==> src/rtl/rtp_depacketizer.sv <==
// Receive-side IPv4/UDP/RTP parser: validates the 40-byte header stack,
// streams payload bytes and latches RTP header fields per good packet.
module rtp_depacketizer #(
    parameter logic [31:0] DEST_IP          = 32'h0A2A00FF,
    parameter logic [15:0] DEST_PORT        = 16'd2000,
    parameter logic [6:0]  PAYLOAD_TYPE     = 7'h1F,
    parameter logic [15:0] MAX_PACKET_BYTES = 16'd1500
) (
    input  logic        clk_in,
    input  logic        rst_n_in,
    input  logic [7:0]  data_in,
    input  logic        valid_in,
    input  logic        last_in,
    output logic [7:0]  payload_out,
    output logic        payload_valid_out,
    output logic        payload_last_out,
    output logic [15:0] rtp_seq_out,
    output logic [31:0] rtp_timestamp_out,
    output logic        rtp_marker_out,
    output logic [31:0] ssrc_out,
    output logic [15:0] payload_size_out,
    output logic        packet_done_out,
    output logic        packet_error_out,
    output logic        seq_gap_out
);

    typedef enum logic [2:0] {IDLE, IP_HDR, UDP_HDR, RTP_HDR, PAYLOAD, DROP} state_t;

    state_t      state;
    logic [15:0] cnt;
    logic [15:0] total_len;
    logic [15:0] last_idx;
    logic [15:0] len_now;
    logic [15:0] sh_seq;
    logic [31:0] sh_ts;
    logic [31:0] sh_ssrc;
    logic        sh_marker;
    logic        seq_armed;
    logic        in_hdr;
    logic        hdr_bad;

    assign last_idx = total_len - 16'd1;
    assign len_now  = {total_len[15:8], data_in};
    assign in_hdr   = (state == IDLE) || (state == IP_HDR) ||
                      (state == UDP_HDR) || (state == RTP_HDR);

    // cnt is the index of the byte currently on data_in (IDLE implies 0)
    always_comb begin
        hdr_bad = 1'b0;
        if (in_hdr) begin
            case (cnt)
                16'd0:   hdr_bad = (data_in != 8'h45);
                16'd3:   hdr_bad = (len_now < 16'd41) || (len_now > MAX_PACKET_BYTES);
                16'd9:   hdr_bad = (data_in != 8'h11);
                16'd16:  hdr_bad = (data_in != DEST_IP[31:24]);
                16'd17:  hdr_bad = (data_in != DEST_IP[23:16]);
                16'd18:  hdr_bad = (data_in != DEST_IP[15:8]);
                16'd19:  hdr_bad = (data_in != DEST_IP[7:0]);
                16'd22:  hdr_bad = (data_in != DEST_PORT[15:8]);
                16'd23:  hdr_bad = (data_in != DEST_PORT[7:0]);
                16'd28:  hdr_bad = (data_in[7:6] != 2'b10);
                16'd29:  hdr_bad = (data_in[6:0] != PAYLOAD_TYPE);
                default: hdr_bad = 1'b0;
            endcase
        end
    end

    always_ff @(posedge clk_in or negedge rst_n_in) begin
        if (!rst_n_in) begin
            state             <= IDLE;
            cnt               <= '0;
            total_len         <= '0;
            sh_seq            <= '0;
            sh_ts             <= '0;
            sh_ssrc           <= '0;
            sh_marker         <= 1'b0;
            seq_armed         <= 1'b0;
            payload_out       <= '0;
            payload_valid_out <= 1'b0;
            payload_last_out  <= 1'b0;
            rtp_seq_out       <= '0;
            rtp_timestamp_out <= '0;
            rtp_marker_out    <= 1'b0;
            ssrc_out          <= '0;
            payload_size_out  <= '0;
            packet_done_out   <= 1'b0;
            packet_error_out  <= 1'b0;
            seq_gap_out       <= 1'b0;
        end else begin
            payload_valid_out <= 1'b0;
            payload_last_out  <= 1'b0;
            packet_done_out   <= 1'b0;
            packet_error_out  <= 1'b0;
            seq_gap_out       <= 1'b0;
            if (valid_in) begin
                cnt <= cnt + 16'd1;
                if (in_hdr) begin
                    case (cnt)
                        16'd2:  total_len[15:8] <= data_in;
                        16'd3:  total_len[7:0]  <= data_in;
                        16'd29: sh_marker <= data_in[7];
                        16'd30, 16'd31: sh_seq <= {sh_seq[7:0], data_in};
                        16'd32, 16'd33, 16'd34, 16'd35: sh_ts <= {sh_ts[23:0], data_in};
                        16'd36, 16'd37, 16'd38, 16'd39: sh_ssrc <= {sh_ssrc[23:0], data_in};
                        default: ;
                    endcase
                    // total_len >= 41, so any last_in inside the header is early
                    if (last_in) begin
                        packet_error_out <= 1'b1;
                        state            <= IDLE;
                        cnt              <= '0;
                    end else if (hdr_bad) begin
                        state <= DROP;
                    end else if (cnt == 16'd19) begin
                        state <= UDP_HDR;
                    end else if (cnt == 16'd27) begin
                        state <= RTP_HDR;
                    end else if (cnt == 16'd39) begin
                        state <= PAYLOAD;
                    end else if (state == IDLE) begin
                        state <= IP_HDR;
                    end
                end else if (state == PAYLOAD) begin
                    payload_out       <= data_in;
                    payload_valid_out <= 1'b1;
                    if (cnt == last_idx) begin
                        if (last_in) begin
                            payload_last_out  <= 1'b1;
                            packet_done_out   <= 1'b1;
                            seq_gap_out       <= seq_armed && (sh_seq != rtp_seq_out + 16'd1);
                            seq_armed         <= 1'b1;
                            rtp_seq_out       <= sh_seq;
                            rtp_timestamp_out <= sh_ts;
                            rtp_marker_out    <= sh_marker;
                            ssrc_out          <= sh_ssrc;
                            payload_size_out  <= (total_len - 16'd40) << 3;
                            state             <= IDLE;
                            cnt               <= '0;
                        end else begin
                            state <= DROP;
                        end
                    end else if (last_in) begin
                        packet_error_out <= 1'b1;
                        state            <= IDLE;
                        cnt              <= '0;
                    end
                end else if (last_in) begin
                    packet_error_out <= 1'b1;
                    state            <= IDLE;
                    cnt              <= '0;
                end
            end
        end
    end

endmodule
==> config.mk <==
export PLATFORM = asap7
export DESIGN_NAME = rtp_depacketizer
export DESIGN_NICKNAME = d
export VERILOG_FILES = /design/src/rtl/rtp_depacketizer.sv
export SDC_FILE = /design/constraint.sdc
export NUM_CORES = 1
export LEC_CHECK = 0
export ABC_AREA = 0
export BUFFER_PORTS_ARGS = -buffer_cell BUFx2_ASAP7_75t_R
export CORE_MARGIN = 1
export CORE_UTILIZATION = 35
export CORNER = TC
export CTS_BUF_LIST = BUFx16f_ASAP7_75t_R
export DETAILED_ROUTE_END_ITERATION = 8
export GPL_ROUTABILITY_DRIVEN = 0
export SLEW_MARGIN = 10
export SYNTH_ARGS = -nofsm -noshare
export SYNTH_HDL_FRONTEND = slang
export SYNTH_SLANG_ARGS = --single-unit
==> constraint.sdc <==
# times in ps, capacitances in fF
create_clock -name clk_in -period 590 [get_ports clk_in]
set_input_delay 29.5 -clock clk_in [delete_from_list [all_inputs] [get_ports clk_in]]
set_output_delay 29.5 -clock clk_in [all_outputs]
set_load 2 [all_outputs]
==> flow_summary.json, run 1 <==
{
  "status": "finished, final reports clean",
  "dr_total_vias": 10930,
  "ctsHtreeMaxLevel": 1,
  "setup_viol": 0,
  "cts.sink_count": 223,
  "maxCapViolCount": 0,
  "drive_above_1_share_pct": 30.60,
  "fmax_mhz": 2061,
  "synth_area_leaders": "DFFASRHQNx1, OA21x2, NAND2x1, AOI21x1, AND2x2",
  "post-route-min-period_ps": 485.2,
  "worstPathArrival_ps": 533,
  "ys_types": 34,
  "cp-end-kind": "flip-flop",
  "drt_pass1_iterations": 3,
  "cp.required_ps": 637,
  "grt_max_degree": 107,
  "cts_tree": "done",
  "netlist.area_leader.share_pct": 50.55,
  "clockRootBuffer": "BUFx16f",
  "skew_ps": 9.077,
  "yosysWarnings": 1,
  "synth_area_per_cell_um2": 0.1484,
  "hp-start": "data_in[2]",
  "antenna_cells": 0,
  "final_area_um2": 191.6,
  "cts_made_buffers": 14,
  "dpl_cell_area_um2": 185.9,
  "area_delta_synth_final_pct": 14.56,
  "timing.setup.tns_ps": 0,
  "wirelength_mm": 3.495,
  "drv_slew": 0,
  "cts_resized": 0,
  "worst_pin_slew_ps": 270.6,
  "power.total_mw": 0.9320,
  "yosysSeqAreaShare_pct": 50.55,
  "place_ws_ps": 113.6,
  "hold_depth": 2,
  "r2r-end": "rtp_seq_out[6]",
  "wl_m4_um": 287,
  "period_share_pct": 82.24,
  "routed_via_density": 6.827,
  "dpl.cell_count": 1573,
  "reg2reg_slack_ps": 105,
  "globalRouteOverflowTotal": 0,
  "yosys_most_used_dff": "DFFASRHQNx1",
  "layoutNonFillerInstCount": 1601,
  "syn_inst": 1127,
  "hold_class": "input port to flip-flop",
  "wire_per_inst_um": 2.183,
  "grt.total_usage_pct": 7.308,
  "top_level_ports": 122,
  "start_util_pct": 35.49,
  "clk_latency_ps": 71,
  "finalWorstSetupSlack_ps": 104.8,
  "crit_path_max_fanout": 27,
  "timing.hold.ws_ps": 5.269,
  "detail-route-antenna-nets": 0,
  "rr_startpoint": "total_len[8]",
  "hold_viol": 0,
  "cts_setup_buffers": 0,
  "dr.first_iter.drc_count": 240,
  "synth-async-reset-ratio_pct": 100.0,
  "synth_seq_cells": 223,
  "cellPowerDensity_nw_per_um2": 4865,
  "slew_headroom_pct": 15.43,
  "wl_m2_mm": 1.421,
  "wl_m3_mm": 1.695,
  "io_buffers": 118,
  "yosys.cell_count.top_type": "DFFASRHQNx1",
  "rsz0062_at_grt": "false",
  "core_um2": 471.2,
  "slowest_stage": "DFFASRHQNx1",
  "die_w_um": 23.86,
  "fin_util_pct": 40.65,
  "ctsLongestPathBuffers": 3,
  "min_to": "total_len[10]",
  "critical_path_buf_inv_count": 1,
  "syn_area_um2": 167.2,
  "placementRows": 80,
  "cts.clk_slew.worst_paths_ps": 17,
  "die_area_um2": 569.2,
  "synth_commonest_cells": "DFFASRHQNx1, INVx1, NAND2x1",
  "crit_family": "simple AND/OR/NAND/NOR gates",
  "dp_hpwl_mm": 2.472,
  "irDropWorstVdd_v": 0.002896,
  "grt_pass1_vias": 9716,
  "die_h_um": 23.86,
  "critPathKind": "flip-flop to flip-flop",
  "max_stage_delay_ps": 88,
  "grt_pass1_wl_mm": 5.382,
  "drc": 0,
  "reg2regPathDepth": 9,
  "worstPathCellList": "AND4x2 > AND5x2 > NAND2x1 > XNOR2x2 > AND5x1 > AND4x1 > AND2x4 > BUFx3 > OA21x2",
  "nNetsFinal": 1445,
  "yosysTopAreaCell": "DFFASRHQNx1",
  "p_leak_nw": 154.3,
  "start_kind": "flip-flop"
}
-- sequential cells by signal, summed over array words and instances (netlist names), 3 cells and up --
| name | count |
|---|---|
| cnt | 16 |
| payload_out | 8 |
| payload_size_out | 13 |
| rtp_seq_out | 16 |
| rtp_timestamp_out | 32 |
| sh_seq | 16 |
| sh_ssrc | 32 |
| sh_ts | 32 |
| ssrc_out | 32 |
| state | 3 |
| total_len | 16 |
-- routing by layer --
metal	share of wire (%)	GRT usage, %
M2	41	18.04
M3	48	14.64
M4	8.2	1.796
M5	2.6	1.315
M6	0	0
M7	0	0
-- layout make-up --
cell class,count,area [um2]
Tie cell,226,9.885
Inverter,139,6.080
Sequential cell,223,84.53
Multi-Input combinational cell,694,70.68
Clock inverter,9,0.5686
Timing Repair Buffer,135,10.34
Tap cell,160,4.666
Fill cell,2358,279.7
Clock buffer,15,4.811
-- kinds of logic (layout without fill, tap and decap cells) --
kind of cell	after synthesis	in the layout	synth area share, %
flip-flops	223	223	50.55
AO/OA/AOI/OAI	264	264	16.51
XOR/XNOR	55	55	5.275
other	2	226	0.05231
AND/OR/NAND/NOR	375	375	20.48
buffers and inverters	208	298	7.124
-- worst register-to-register path: stages, from the launching register on --
cell and delay [ps]:
DFFASRHQNx1 88, AND4x2 60, AND5x2 50, NAND2x1 12
XNOR2x2 29, AND5x1 43, AND4x1 37, AND2x4 39
BUFx3 61, OA21x2 44
-- worst max path at each step --
stage / start / to / slack, ps / cells past startpoint
after floorplan: cnt[1] / cnt[15] / 160 / 9
after global placement: cnt[3] / cnt[15] / 118 / 9
after detailed placement: cnt[3] / cnt[15] / 114 / 9
after CTS: total_len[8] / rtp_timestamp_out[14] / 108 / 9
after global routing: total_len[8] / rtp_seq_out[6] / 94 / 9
final: total_len[8] / rtp_seq_out[6] / 105 / 9
-- cells in the final DEF (no fill, tap or decap) --
cell type,count
DFFASRHQNx1,223
TIEHIx1,223
INVx1,141
NAND2x1,139
OA21x2,128
BUFx2,121
AND2x2,73
AOI21x1,58
AO21x1,53
AND3x1,47
XNOR2x2,38
NOR2x1,31
OR3x1,23
AND4x1,19
XOR2x2,17
BUFx16f,15
OR2x2,13
OR4x1,10
OA211x2,9
BUFx3,9
AND5x1,8
OAI21x1,6
BUFx6f,5
NOR3x1,4
AO32x1,4
INVx2,4
AND2x4,3
OR5x1,3
TIELOx1,3
AO22x1,2
INVx4,2
AND4x2,1
AND5x2,1
AOI211x1,1
OA33x2,1
AO221x1,1
AOI221x1,1
INVx3,1
-- where the power goes --
part	switching [mW]	internal, mW	total, mW
registers	0.0440	0.357	0.401
clock network	0.161	0.180	0.341
logic	0.0909	0.0993	0.190
-- what timing repair did --
item	CTS	global route
endpoints found under the hold margin	105	0
hold buffers	4	0
endpoints found under the setup margin	0	0
No activity file was read; power rests on OpenSTA's default activity.
==> run 2, diff against run 1 <==
clock period = 450 ps   (was 590 ps; I/O delays follow)
==> flow_summary.json, run 2 (synthesis gave the netlist of run 1 again) <==
{
  "core_um2": 471.2,
  "clk_latency_ps": 69,
  "dr_total_vias": 11040,
  "maxCapViolCount": 0,
  "rr_startpoint": "cnt[2]",
  "drive_above_1_share_pct": 32.50,
  "nNetsFinal": 1487,
  "period_share_pct": 93.98,
  "grtUsagem4_pct": 1.728,
  "clockRootBuffer": "BUFx16f",
  "die_area_um2": 569.2,
  "drv_slew": 0,
  "hold_viol": 0,
  "drc": 0,
  "ctsHtreeMaxLevel": 1,
  "reg2regPathDepth": 9,
  "cts_made_buffers": 14,
  "post-route-min-period_ps": 422.9,
  "final_cell_mix": "DFFASRHQNx1, TIEHIx1, INVx1, NAND2x1, OA21x2",
  "timing.hold.ws_ps": 5.003,
  "startpoint": "cnt[2]",
  "cellPowerDensity_nw_per_um2": 6348,
  "layoutNonFillerInstCount": 1643,
  "worstSetupEndpoint": "cnt[15]",
  "hold_class": "input port to flip-flop",
  "dr.first_iter.drc_count": 231,
  "ctsLongestPathBuffers": 3,
  "wire_per_inst_um": 2.125,
  "detail-route-antenna-nets": 0,
  "cp-end-kind": "flip-flop",
  "dpl.cell_count": 1613,
  "worst_pin_slew_ps": 199.6,
  "worstPathArrival_ps": 470,
  "skew_ps": 6.579,
  "grt_max_degree": 81,
  "top_level_ports": 122,
  "cp.required_ps": 497,
  "slew_headroom_pct": 37.62,
  "rsz0062_at_grt": "false",
  "cts.sink_count": 223,
  "grt_pass1_vias": 9844,
  "start_kind": "flip-flop",
  "placementRows": 80,
  "grt_use_m2_pct": 17.93,
  "drt_pass1_iterations": 3,
  "top_usage_layer": "M2",
  "antenna_cells": 0,
  "hold_depth": 2,
  "critPathKind": "flip-flop to flip-flop",
  "timing.setup.tns_ps": 0,
  "cts_resized": 0,
  "r2r-end": "cnt[15]",
  "grt.total_usage_pct": 7.341,
  "start_util_pct": 35.49,
  "io_buffers": 118,
  "cts.clk_slew.worst_paths_ps": 17,
  "fmax_mhz": 2365,
  "grt_pass1_wl_mm": 5.373,
  "fin_util_pct": 41.50,
  "die_w_um": 23.86,
  "globalRouteOverflowTotal": 0,
  "reg2reg_slack_ps": 27,
  "crit_path_max_fanout": 4,
  "setup_viol": 0,
  "n_fill_cell": 2308,
  "status": "finished, final reports clean",
  "p_leak_nw": 161.4,
  "die_h_um": 23.86,
  "dpl_cell_area_um2": 189.6,
  "m3_usage_pct": 14.82,
  "final_area_um2": 195.6,
  "wirelength_mm": 3.492,
  "area_delta_synth_final_pct": 16.96,
  "cts_tree": "done",
  "irDropWorstVdd_v": 0.004004,
  "routed_via_density": 6.720,
  "dp_hpwl_mm": 2.495
}
run 2: per-layer routing:
metal  vias up  part of all wire (%)  routed length (um)
M1        4108                     -                   -
M2        6384                    41                1432
M3         466                    49                1699
M4          83                   7.7                 268
M5           0                   2.6                  92
M6           0                     0                   0
M7           -                     0                   0
run 2: worst min-delay path by stage:
stage,slack [ps],end,startpoint
floorplan,1,cnt[0],rst_n_in
detailed placement,45,sh_seq[0],rst_n_in
finish,5,sh_marker,data_in[7]
CTS,0.4,cnt[1],valid_in
global placement,44,sh_seq[1],rst_n_in
global route,1,sh_seq[7],data_in[7]
run 2: area by class of cell:
type,instances,area (um2),share of cell area [%]
well taps,160,4.666,2.386
clock buffers,15,4.811,2.460
inverters,139,6.080,3.109
tie cells,226,9.885,5.054
repair buffers,177,14.16,7.239
clock inverters,9,0.7582,0.3877
flip-flops and latches,223,84.53,43.22
multi-input cells,694,70.68,36.14
run 2: what timing repair did:
action	in CTS	in global routing
hold endpoints to repair	97	0
hold buffers	6	0
setup buffers	0	0
run 2: report_power, final:
part           internal (mW)  switching, mW  total [mW]
registers              0.467         0.0341       0.502
logic                  0.149          0.146       0.295
clock network          0.236          0.208       0.445
total                  0.853          0.388        1.24
run 2: critical path: stages, from the launching register on:
cell         delay, ps
DFFASRHQNx1         66
OR2x2               34
OR5x1               57
OR2x2               35
OR3x1               34
OR3x1               40
OR3x1               42
OR3x1               37
XOR2x2              36
AND2x4              18
run 2: stage by stage:
| stage | worst slack [ps] | total power, mW |
|---|---|---|
| after CTS | 26.98 | 1.249 |
| final | 27.11 | 1.242 |
| after global placement | 36.43 | 0.8038 |
| after detailed placement | 32.77 | 0.8055 |
| after global routing | 15.02 | 1.282 |
| after floorplan | 20.29 | 0.7398 |
==> run 3, diff against run 2 <==
BUFFER_PORTS_ARGS = -buffer_cell BUFx4_ASAP7_75t_R   (was -buffer_cell BUFx2_ASAP7_75t_R)
PLACE_DENSITY = 0.54   (was unset)
clock period = 360 ps   (was 450 ps; I/O delays follow)
==> flow_summary.json, run 3 (synthesis gave the netlist of run 1 again) <==
{
  "detail-route-antenna-nets": 0,
  "finalWorstSetupSlack_ps": -39.25,
  "setup_viol": 101,
  "globalRouteOverflowTotal": 0,
  "top_level_ports": 122,
  "period_share_pct": 110.9,
  "startpoint": "total_len[4]",
  "drc": 0,
  "fmax_mhz": 2505,
  "post-route-min-period_ps": 399.2,
  "placementRows": 80,
  "nNetsFinal": 1573,
  "seqCellArea_um2": 84.53,
  "dp_hpwl_mm": 2.630,
  "worstSetupEndpoint": "rtp_timestamp_out[20]",
  "rr_startpoint": "total_len[4]",
  "cp.required_ps": 408,
  "crit_family": "simple AND/OR/NAND/NOR gates",
  "irDropWorstVdd_v": 0.004065,
  "reg2reg_slack_ps": -39,
  "drt_pass1_iterations": 6,
  "n_fill_cell": 2431,
  "multi_input_area_um2": 72.83,
  "cellPowerDensity_nw_per_um2": 7658,
  "r2r-end": "rtp_timestamp_out[20]",
  "die_area_um2": 569.2,
  "wirelength_mm": 3.882,
  "routed_via_density": 6.699,
  "worstPathCellList": "AND3x4 > AND2x4 > AND4x1 > XNOR2x2 > AND5x2 > AND4x2 > AND2x6 > BUFx12f > OA21x2",
  "cts_tree": "done",
  "start_util_pct": 35.49,
  "dr.first_iter.drc_count": 322,
  "ctsLongestPathBuffers": 3,
  "cp-end-kind": "flip-flop",
  "clockRootBuffer": "BUFx16f",
  "grt_pass1_wl_mm": 5.739,
  "worstPathArrival_ps": 447,
  "crit_path_max_fanout": 14,
  "critPathKind": "flip-flop to flip-flop",
  "start_kind": "flip-flop",
  "violations": "negative setup slack",
  "slowest_stage": "DFFASRHQNx1",
  "grt_max_degree": 67,
  "area_delta_synth_final_pct": 26.52,
  "grt.total_usage_pct": 7.957,
  "antenna_cells": 0,
  "rsz0062_at_grt": "true",
  "max_stage_delay_ps": 72,
  "final_area_um2": 211.6,
  "timing.hold.ws_ps": 6.554,
  "die_h_um": 23.86,
  "slew_headroom_pct": 22.18,
  "drv_slew": 0,
  "final_cell_mix": "DFFASRHQNx1, TIEHIx1, INVx1, OA21x2, NAND2x1",
  "core_um2": 471.2,
  "timing.setup.tns_ps": -3191,
  "dpl_cell_area_um2": 200.0,
  "p_leak_nw": 199.7,
  "clk_latency_ps": 69,
  "cts.clk_slew.worst_paths_ps": 16,
  "skew_ps": 6.346,
  "maxCapViolCount": 0,
  "ctsHtreeMaxLevel": 1,
  "hold_class": "input port to flip-flop",
  "power.total_mw": 1.620,
  "dr_total_vias": 11580,
  "cts.sink_count": 223,
  "worst_pin_slew_ps": 249.0,
  "critical_path_buf_inv_count": 1,
  "hold_viol": 0,
  "grt_pass1_vias": 10210,
  "critical_path_depth": 9,
  "wire_per_inst_um": 2.245,
  "die_w_um": 23.86,
  "place_ws_ps": -45.74,
  "io_buffers": 118,
  "drive_above_1_share_pct": 38.50,
  "reg2regPathDepth": 9,
  "cts_made_buffers": 15,
  "status": "finished with violations"
}
==> run 3: where the power goes <==
| group | leakage (nW) | switching [mW] | internal, mW |
|---|---|---|---|
| Sequential | 37.7 | 0.0351 | 0.584 |
| Combinational | 153 | 0.197 | 0.223 |
| Clock | 8.62 | 0.280 | 0.301 |
==> run 3: repair_timing <==
item | in CTS | in global routing
hold buffers | 9 | 0
setup buffers | 5 | 10
pin swaps | 7 | 18
endpoints found under the hold margin | 72 | 0
setup endpoints to repair | 101 | 109
gates cloned | 5 | 7
resized for setup | 26 | 27
==> run 3: routing by layer <==
| metal | up-vias | routed length, um | track usage [%] |
|---|---|---|---|
| M1 | 4282 | - | - |
| M2 | 6648 | 1581 | 20.06 |
| M3 | 567 | 1874 | 15.74 |
| M4 | 86 | 344 | 1.865 |
| M5 | 0 | 81 | 1.343 |
| M6 | 0 | 0 | 0 |
| M7 | - | 0 | 0 |
==> run 3: worst min-delay path by stage <==
stage	from	slack (ps)	cells after the start	endpoint
after CTS	valid_in	3	3	cnt[1]
after detailed placement	rst_n_in	27	1	payload_out[0]
final	data_in[6]	7	3	payload_out[6]
after global placement	rst_n_in	28	1	payload_valid_out
after global routing	data_in[6]	4	3	payload_out[6]
after floorplan	rst_n_in	-3	0	cnt[0]
==> run 3: metrics by stage <==
step           utilization (%)  cells
6_report                 44.90   1729
5_1_grt                  44.90   1729
4_1_cts                  44.34   1713
3_5_place_dp             42.44   1669
3_3_place_gp             42.44   1669
2_1_floorplan                -   1351
==> run 3: worst min-delay path, cell delays in order <==
cell	delay, ps
BUFx2	15
BUFx4	31
AO21x1	25
==> run 3: cell type report <==
cell class	instances	share of cell area (%)
Clock buffer	15	2.274
Clock inverter	10	0.4962
Inverter	139	2.894
Multi-Input combinational cell	696	34.42
Sequential cell	223	39.96
Tap cell	160	2.205
Tie cell	226	4.672
Timing Repair Buffer	260	13.08
